<file path="config.mk">
export PLATFORM = asap7
export DESIGN_NAME = register_file
export DESIGN_NICKNAME = d
export VERILOG_FILES = /design/src/rtl/register_file_pkg.sv /design/src/rtl/reg_read_port.sv /design/src/rtl/register_file.sv
export SDC_FILE = /design/constraint.sdc
export NUM_CORES = 2
export LEC_CHECK = 0
export BUFFER_PORTS_ARGS = -buffer_cell BUFx2_ASAP7_75t_R
export CAP_MARGIN = 20
export CORE_MARGIN = 1.5
export CORE_UTILIZATION = 60
export CORNER = WC
export DETAILED_ROUTE_END_ITERATION = 6
export GPL_ROUTABILITY_DRIVEN = 1
export PLACE_DENSITY = 0.79
export SETUP_SLACK_MARGIN = 40.0
export SYNTH_ARGS = -nofsm -noshare
export SYNTH_HDL_FRONTEND = slang
export SYNTH_SLANG_ARGS = --single-unit
</file>
<file path="constraint.sdc">
# times in ps, capacitances in fF
create_clock -name clk -period 666 [get_ports clk]
set_clock_uncertainty 5 [all_clocks]
set_input_delay 99.9 -clock clk [delete_from_list [all_inputs] [get_ports clk]]
set_output_delay 99.9 -clock clk [all_outputs]
set_load 0.5 [all_outputs]
</file>
<file path="src/rtl/register_file_pkg.sv">
// Shared CPU constants used by the register file, destination mux and control unit.
package register_file_pkg;

  localparam int DATA_W = 32;
  localparam int ADDR_W = 5;
  localparam int DEPTH  = 2 ** ADDR_W;

  localparam logic [4:0] REG_ZERO = 5'd0;
  localparam logic [4:0] REG_RA   = 5'd31;

endpackage

</file>
<file path="src/rtl/reg_read_port.sv">
// One combinational read port: zero-forcing, write-through bypass, then storage lookup.
module reg_read_port #(
  parameter int DATA_W = register_file_pkg::DATA_W,
  parameter int ADDR_W = register_file_pkg::ADDR_W
) (
  input  logic                                   rst_n,
  input  logic [ADDR_W-1:0]                      read_reg,
  input  logic                                   reg_write,
  input  logic [ADDR_W-1:0]                      write_reg,
  input  logic [DATA_W-1:0]                      write_data,
  input  logic [(2**ADDR_W)-1:0][DATA_W-1:0]     regs,
  output logic [DATA_W-1:0]                      read_data
);
  import register_file_pkg::*;

  // Priority: reset, r0, same-cycle write to this address, stored value.
  always_comb begin
    read_data = '0;
    if (!rst_n) begin
      read_data = '0;
    end else if (read_reg == ADDR_W'(REG_ZERO)) begin
      read_data = '0;
    end else if (reg_write && (write_reg == read_reg)) begin
      read_data = write_data;
    end else begin
      read_data = regs[read_reg];
    end
  end

endmodule

</file>
<file path="src/rtl/register_file.sv">
// 32x32 MIPS architectural register file: two async read ports with bypass, one sync write port.
module register_file #(
  parameter int DATA_W = register_file_pkg::DATA_W,
  parameter int ADDR_W = register_file_pkg::ADDR_W
) (
  input  logic              clk,
  input  logic              rst_n,
  input  logic [ADDR_W-1:0] read_reg_1,
  input  logic [ADDR_W-1:0] read_reg_2,
  input  logic [ADDR_W-1:0] write_reg,
  input  logic [DATA_W-1:0] write_data,
  input  logic              reg_write,
  output logic [DATA_W-1:0] read_data_1,
  output logic [DATA_W-1:0] read_data_2
);
  import register_file_pkg::*;

  localparam int NREGS = 2 ** ADDR_W;

  logic [NREGS-1:0][DATA_W-1:0] regs;

  // Per-entry address match keeps an X/Z write_reg from touching anything while reg_write=0.
  always_ff @(posedge clk or negedge rst_n) begin
    if (!rst_n) begin
      regs <= '0;
    end else if (reg_write && (write_reg != ADDR_W'(REG_ZERO))) begin
      for (int i = 1; i < NREGS; i++) begin
        if (write_reg == ADDR_W'(i)) begin
          regs[i] <= write_data;
        end
      end
    end
  end

  reg_read_port #(
    .DATA_W (DATA_W),
    .ADDR_W (ADDR_W)
  ) u_port_1 (
    .rst_n      (rst_n),
    .read_reg   (read_reg_1),
    .reg_write  (reg_write),
    .write_reg  (write_reg),
    .write_data (write_data),
    .regs       (regs),
    .read_data  (read_data_1)
  );

  reg_read_port #(
    .DATA_W (DATA_W),
    .ADDR_W (ADDR_W)
  ) u_port_2 (
    .rst_n      (rst_n),
    .read_reg   (read_reg_2),
    .reg_write  (reg_write),
    .write_reg  (write_reg),
    .write_data (write_data),
    .regs       (regs),
    .read_data  (read_data_2)
  );

endmodule
</file>
# --- After elaboration in Yosys (flattened, before gate mapping) ---
# Index checks and enable logic that the tools add are counted.
word_totals:
  regBits: 992
  input_bits: 50
  out_inout_bits: 64
op_classes:
  order_cmp: 2
  n_eq_ne: 33
  n_mux: 10
  n_reduce_logical: 37
ops:
  columns: ["operator", "n"]
  rows:
  - ["binary-select mux 32 bit (select 5 bit)", 2]
  - ["two-way mux 32 bit", 8]
  - ["equality test 5 bit, second input constant", 16]
  - ["AND reduction 2 bit", 31]
  - ["equality test 5 x 4 -> 1 bit, second input constant", 8]
  - ["equality test 5 x 3 -> 1 bit, second input constant", 4]
  - ["less-than comparator 5 x 6 -> 1 bit, second input constant", 2]
  - ["equality test 5 x 2 -> 1 bit, second input constant", 2]
  - ["equality test 5 bit", 2]
  - ["zero test 5 bit", 2]
  - ["equality test 5 x 1 -> 1 bit, second input constant", 1]
  - ["nonzero test 5 bit", 1]
  - ["logical AND 1 bit", 3]

# --- Longest topological paths before layout ---
depth:
  word_depth: 5
  ltp_mapped: 10

# --- Modules after synthesis ---
# Synthesis repeated with hierarchy kept, for this count alone.
unflattened:
  hier_cells: 8348
  hier_area_um2: 1006.195
modules_own_cells:
  columns: ["mod", "instances", "cells_each", "area_per_inst_um2", "seq_area_each_um2"]
  rows:
  - ["register_file", 1, 4358, 639.333, 376.047]
  - ["reg_read_port", 2, 1995, 183.431, 0.000]

# --- Worst setup path after synthesis ---
# Ideal clock, no wire load.
synth_timing:
  path_type: "input -> output"
  startpoint: "input read_reg_1[0]"
  endpoint: "output read_data_1[19]"
  arrival_time_ps: 460.6
  t_required_ps: 561.1
  setup_slack_ps: 100.5
  path_stages: 9
  cell_sequence: "BUFx3 BUFx6f BUFx3 BUFx2 OA211x2 OR3x1 AO21x1 OA211x2 OA21x2"
synth_between:
  elab_chain_len: 5
  word_cells_on_any_way: 8
  classes_between: "eq/ne (1); mux (5); reduce/logical (2)"
synth_rtl:
  columns: ["item", "line_no", "rtl"]
  rows:
  - ["start: declaration", "register_file.sv:8", "input logic [ADDR_W-1:0] read_reg_1,"]
  - ["binary-select mux 32 bit (select 5 bit) or equality test 5 bit (tied branches)", "reg_read_port.sv:26, reg_read_port.sv:23", null]
  - ["two-way mux 32 bit (implied by the code) or logical AND 1 bit (tied branches)", "reg_read_port.sv:26, reg_read_port.sv:23", null]
  - ["two-way mux 32 bit", "reg_read_port.sv:23", "end else if (reg_write && (write_reg == read_reg)) begin"]
  - ["two-way mux 32 bit (*)", "reg_read_port.sv:21", "end else if (read_reg == ADDR_W'(REG_ZERO)) begin"]
  - ["two-way mux 32 bit (*)", "reg_read_port.sv:19", "if (!rst_n) begin"]
  - ["end: declaration", "register_file.sv:13", "output logic [DATA_W-1:0] read_data_1,"]
# Mark *: on every way between the ends. The rest lies on a longest branch, timed or not. The select of a mux whose other input is x is not followed.

# --- Worst setup path after layout ---
layout_timing:
  startpoint: "register regs[487] in the netlist's numbering"
  endpoint: "output read_data_2[7]"
layout_between:
  elab_chain_len: 5
layout_rtl:
  columns: ["item", "line_no", "rtl"]
  rows:
  - ["start: declaration", "register_file.sv:20", "logic [NREGS-1:0][DATA_W-1:0] regs;"]
  - ["start signal: indexed assignment", "register_file.sv:29", "regs[i] <= write_data;"]
  - ["binary-select mux 32 bit (select 5 bit)", "reg_read_port.sv:26", "read_data = regs[read_reg];"]
  - ["two-way mux 32 bit (implied by the code)", "reg_read_port.sv:26", null]
  - ["two-way mux 32 bit", "reg_read_port.sv:23", null]
  - ["two-way mux 32 bit", "reg_read_port.sv:21", null]
  - ["two-way mux 32 bit", "reg_read_port.sv:19", null]
  - ["end: declaration", "register_file.sv:14", "output logic [DATA_W-1:0] read_data_2"]
# Every way passes these cells. The select of a mux whose other input is x is not followed.

==> impl_metrics.json <==
{
  "drive_gt1_share_pct": 28.7,
  "tightest_slew_ps": 264,
  "period_minus_slack_ps": 690,
  "grt_overflow_total": 0,
  "synth_area_um2": 916,
  "rows": 144,
  "cts_tree": "done",
  "placed_cell_area_um2": 967,
  "dp_hpwl_um": 18000,
  "critPathKind": "reg -> out",
  "fill_cells": 7604,
  "largest_register_ffs": 992,
  "timing.rr.end": "regs[686]$_DFFE_PN0P_",
  "core_area_mm2": 0.00152,
  "track_usage_pct": 18.5,
  "path_max_fanout": 3,
  "finalWeightedCongestion": 0.627,
  "start_util_pct": 60.4,
  "critPathLaunchType": "flip-flop",
  "ys_seq_area_share_pct": 41.0,
  "p_leak_nw": 9420,
  "synth.distinct_cells": 37,
  "synth_top_area_share_pct": 41.0,
  "drt-pass1-iter-count": 6,
  "hold_slack_ps": 10.2,
  "setup_viol": 23,
  "syn_avg_cell_area_um2": 0.132,
  "arrival_ps": 586,
  "grt_pass1_vias": 63700,
  "vdd_ir_drop_max_mv": 2.49,
  "setup_ws_ps": -24.4,
  "dp_slack_ps": -4.13,
  "clkLatencyLatePin_ps": 164,
  "drt_wl_total_um": 28600,
  "hold_viol_final": 0,
  "clk_pin_slew_worst_paths_ps": 26,
  "dr_wl_m4_um": 6360,
  "hold_path.class": "in -> reg",
  "rsz0062_at_grt": "yes",
  "status": "complete, but fails checks",
  "syn2layout_area_growth_pct": 12.5,
  "drt_iter0_drc": 2697,
  "portBuffers": 113,
  "final-seq-area_um2": 376,
  "io_pins": 114,
  "largest_register": "regs",
  "postRouteAntennaNets": 0,
  "fin_area_mm2": 0.00103,
  "rr_worst_depth": 5,
  "drc": 0,
  "drt-m2-wl_um": 7320,
  "ys_warn_count": 1,
  "multi_input_area_um2": 466,
  "htreeDepth": 2,
  "ys_seq_elements": 992,
  "min_delay_path_depth": 3,
  "power_w": 0.00479,
  "cap_violations": 0,
  "worst_setup_path_end_kind": "primary output",
  "maxSlewHeadroom_pct": 17.4,
  "power_density_mw_per_mm2": 4650,
  "vias_per_cell": 8.75,
  "postSynthCellCount": 6968,
  "grt_pass1_wl_um": 40000,
  "yosysTopAreaCell": "DFFASRHQNx1",
  "num_antenna_cells": 0,
  "cts_buffers": 57,
  "reg_top3": "regs: 992 flops",
  "die-area_mm2": 0.00177,
  "die_x_um": 42.1,
  "final_max_slew_viol_count": 0,
  "max_clock_freq_mhz": 1450,
  "worstHoldStart": "write_data[3]",
  "synth_area_leaders": "DFFASRHQNx1, AO21x1, NOR2x1",
  "wire_per_inst_um": 3.30,
  "cts-root-buf": "BUFx8",
  "min_to": "regs[355]$_DFFE_PN0P_",
  "grt_max_degree": 76,
  "route.m3.wl_um": 13700,
  "cts_sinks": 992,
  "die-height_um": 42.1,
  "violations": "setup timing",
  "rr_startpoint": "regs[686]$_DFFE_PN0P_",
  "ff2ff_setup_slack_ps": 389,
  "fin_crit_sh_pct": 104,
  "vias": 75800,
  "fin_nets": 8294,
  "cts_buffer_depth": 3,
  "worst_ep_required_time_ps": 561
}
==> critical path: stages, from the launching register on <==
cell	delay, ps
DFFASRHQNx1	107
NAND2x1	22
OA211x2	56
OR3x1	47
AO33x2	61
AO21x1	35
OA21x2	52
BUFx3	36
==> how the worst max path moves through the flow <==
stage | from | end | slack (ps)
after detailed placement | read_reg_2[0] | read_data_2[0] | -4
after global routing | regs[487]$_DFFE_PN0P_ | read_data_2[7] | -37
final | regs[487]$_DFFE_PN0P_ | read_data_2[7] | -24
after floorplan | read_reg_1[0] | read_data_1[19] | 100
after CTS | regs[173]$_DFFE_PN0P_ | read_data_2[13] | -26
after global placement | read_reg_2[0] | read_data_2[0] | -5
==> cell usage after synthesis (all sizes together) <==
| cell type | count |
|---|---|
| AO21 | 1181 |
| NOR2 | 1018 |
| DFFASRHQN | 992 |
| NAND2 | 755 |
| OA211 | 742 |
| BUF | 729 |
| INV | 442 |
| AND2 | 177 |
| OA21 | 153 |
| OR2 | 140 |
| OR3 | 123 |
| OR4 | 94 |
| OAI21 | 64 |
| AO221 | 55 |
| AND3 | 52 |
| AO32 | 40 |
| AOI211 | 38 |
| OA31 | 28 |
| OA33 | 28 |
| AO33 | 27 |
| AO22 | 26 |
| AND4 | 21 |
| AOI21 | 15 |
| AOI22 | 12 |
| XNOR2 | 6 |
| AND5 | 3 |
| OR5 | 3 |
| XOR2 | 2 |
| AO31 | 1 |
| TIEHI | 1 |
==> cell families after synthesis <==
| family | Yosys count | synth area share (%) |
|---|---|---|
| and+or+nand+nor | 2386 | 23.0 |
| DFF | 992 | 41.0 |
| AOI/OAI and AO/OA | 2410 | 27.7 |
| other | 1 | 0.00477 |
| xor gates and xnor gates | 8 | 0.142 |
| buffers and inverters | 1171 | 8.16 |
==> cell type report <==
type | count | share of cell area [%]
repair inverters | 2 | 0.0226
multi-input cells | 4804 | 45.2
well taps | 361 | 1.02
repair buffers | 953 | 8.63
clock buffers | 86 | 2.20
flip-flops and latches | 992 | 36.5
tie cells | 992 | 4.21
clock inverters | 22 | 0.320
inverters | 442 | 1.92
==> stage by stage <==
step	util (%)	cells	setup TNS (ps)
after detailed placement	63.7	8120	-7.55
after global placement	63.7	8120	-8.68
final	67.9	8654	-162
after global routing	67.9	8654	-671
after CTS	67.2	8554	-256
after floorplan	-	7959	0
==> routing by layer <==
layer  global-route usage (%)  share of wire (%)
M2                       41.0                 26
M3                       37.6                 48
M4                       8.02                 22
M5                       4.33                4.0
M6                      0.143               0.17
M7                     0.0594              0.035
==> placed cells by master (no fill, tap or decap), drive strengths merged <==
master     count
AND2         177
AND3          52
AND4          21
AND5           3
AO21        1181
AO22          26
AO221         55
AO31           1
AO32          40
AO33          27
AOI21         15
AOI211        38
AOI22         12
BUF         1039
CKINVDC        5
DFFASRHQN    992
INV          461
NAND2        755
NOR2        1018
OA21         153
OA211        742
OA31          28
OA33          28
OAI21         64
OR2          140
OR3          123
OR4           94
OR5            3
TIEHI        992
XNOR2          6
XOR2           2
==> power breakdown <==
group	internal (W)	total [W]	switching (W)
combinational	0.000917	0.00164	0.000712
sequential	0.00173	0.00205	0.000316
clock	0.000579	0.00110	0.000522
==> repair_timing <==
item | CTS | global route
resized for setup | 102 | 67
endpoints found under the hold margin | 156 | 0
hold buffers | 18 | 0
setup buffers | 308 | 91
gates cloned | 0 | 9
endpoints found under the setup margin | 64 | 64
pin swaps | 305 | 142
Note: power is estimated with default switching activity, not from simulation.
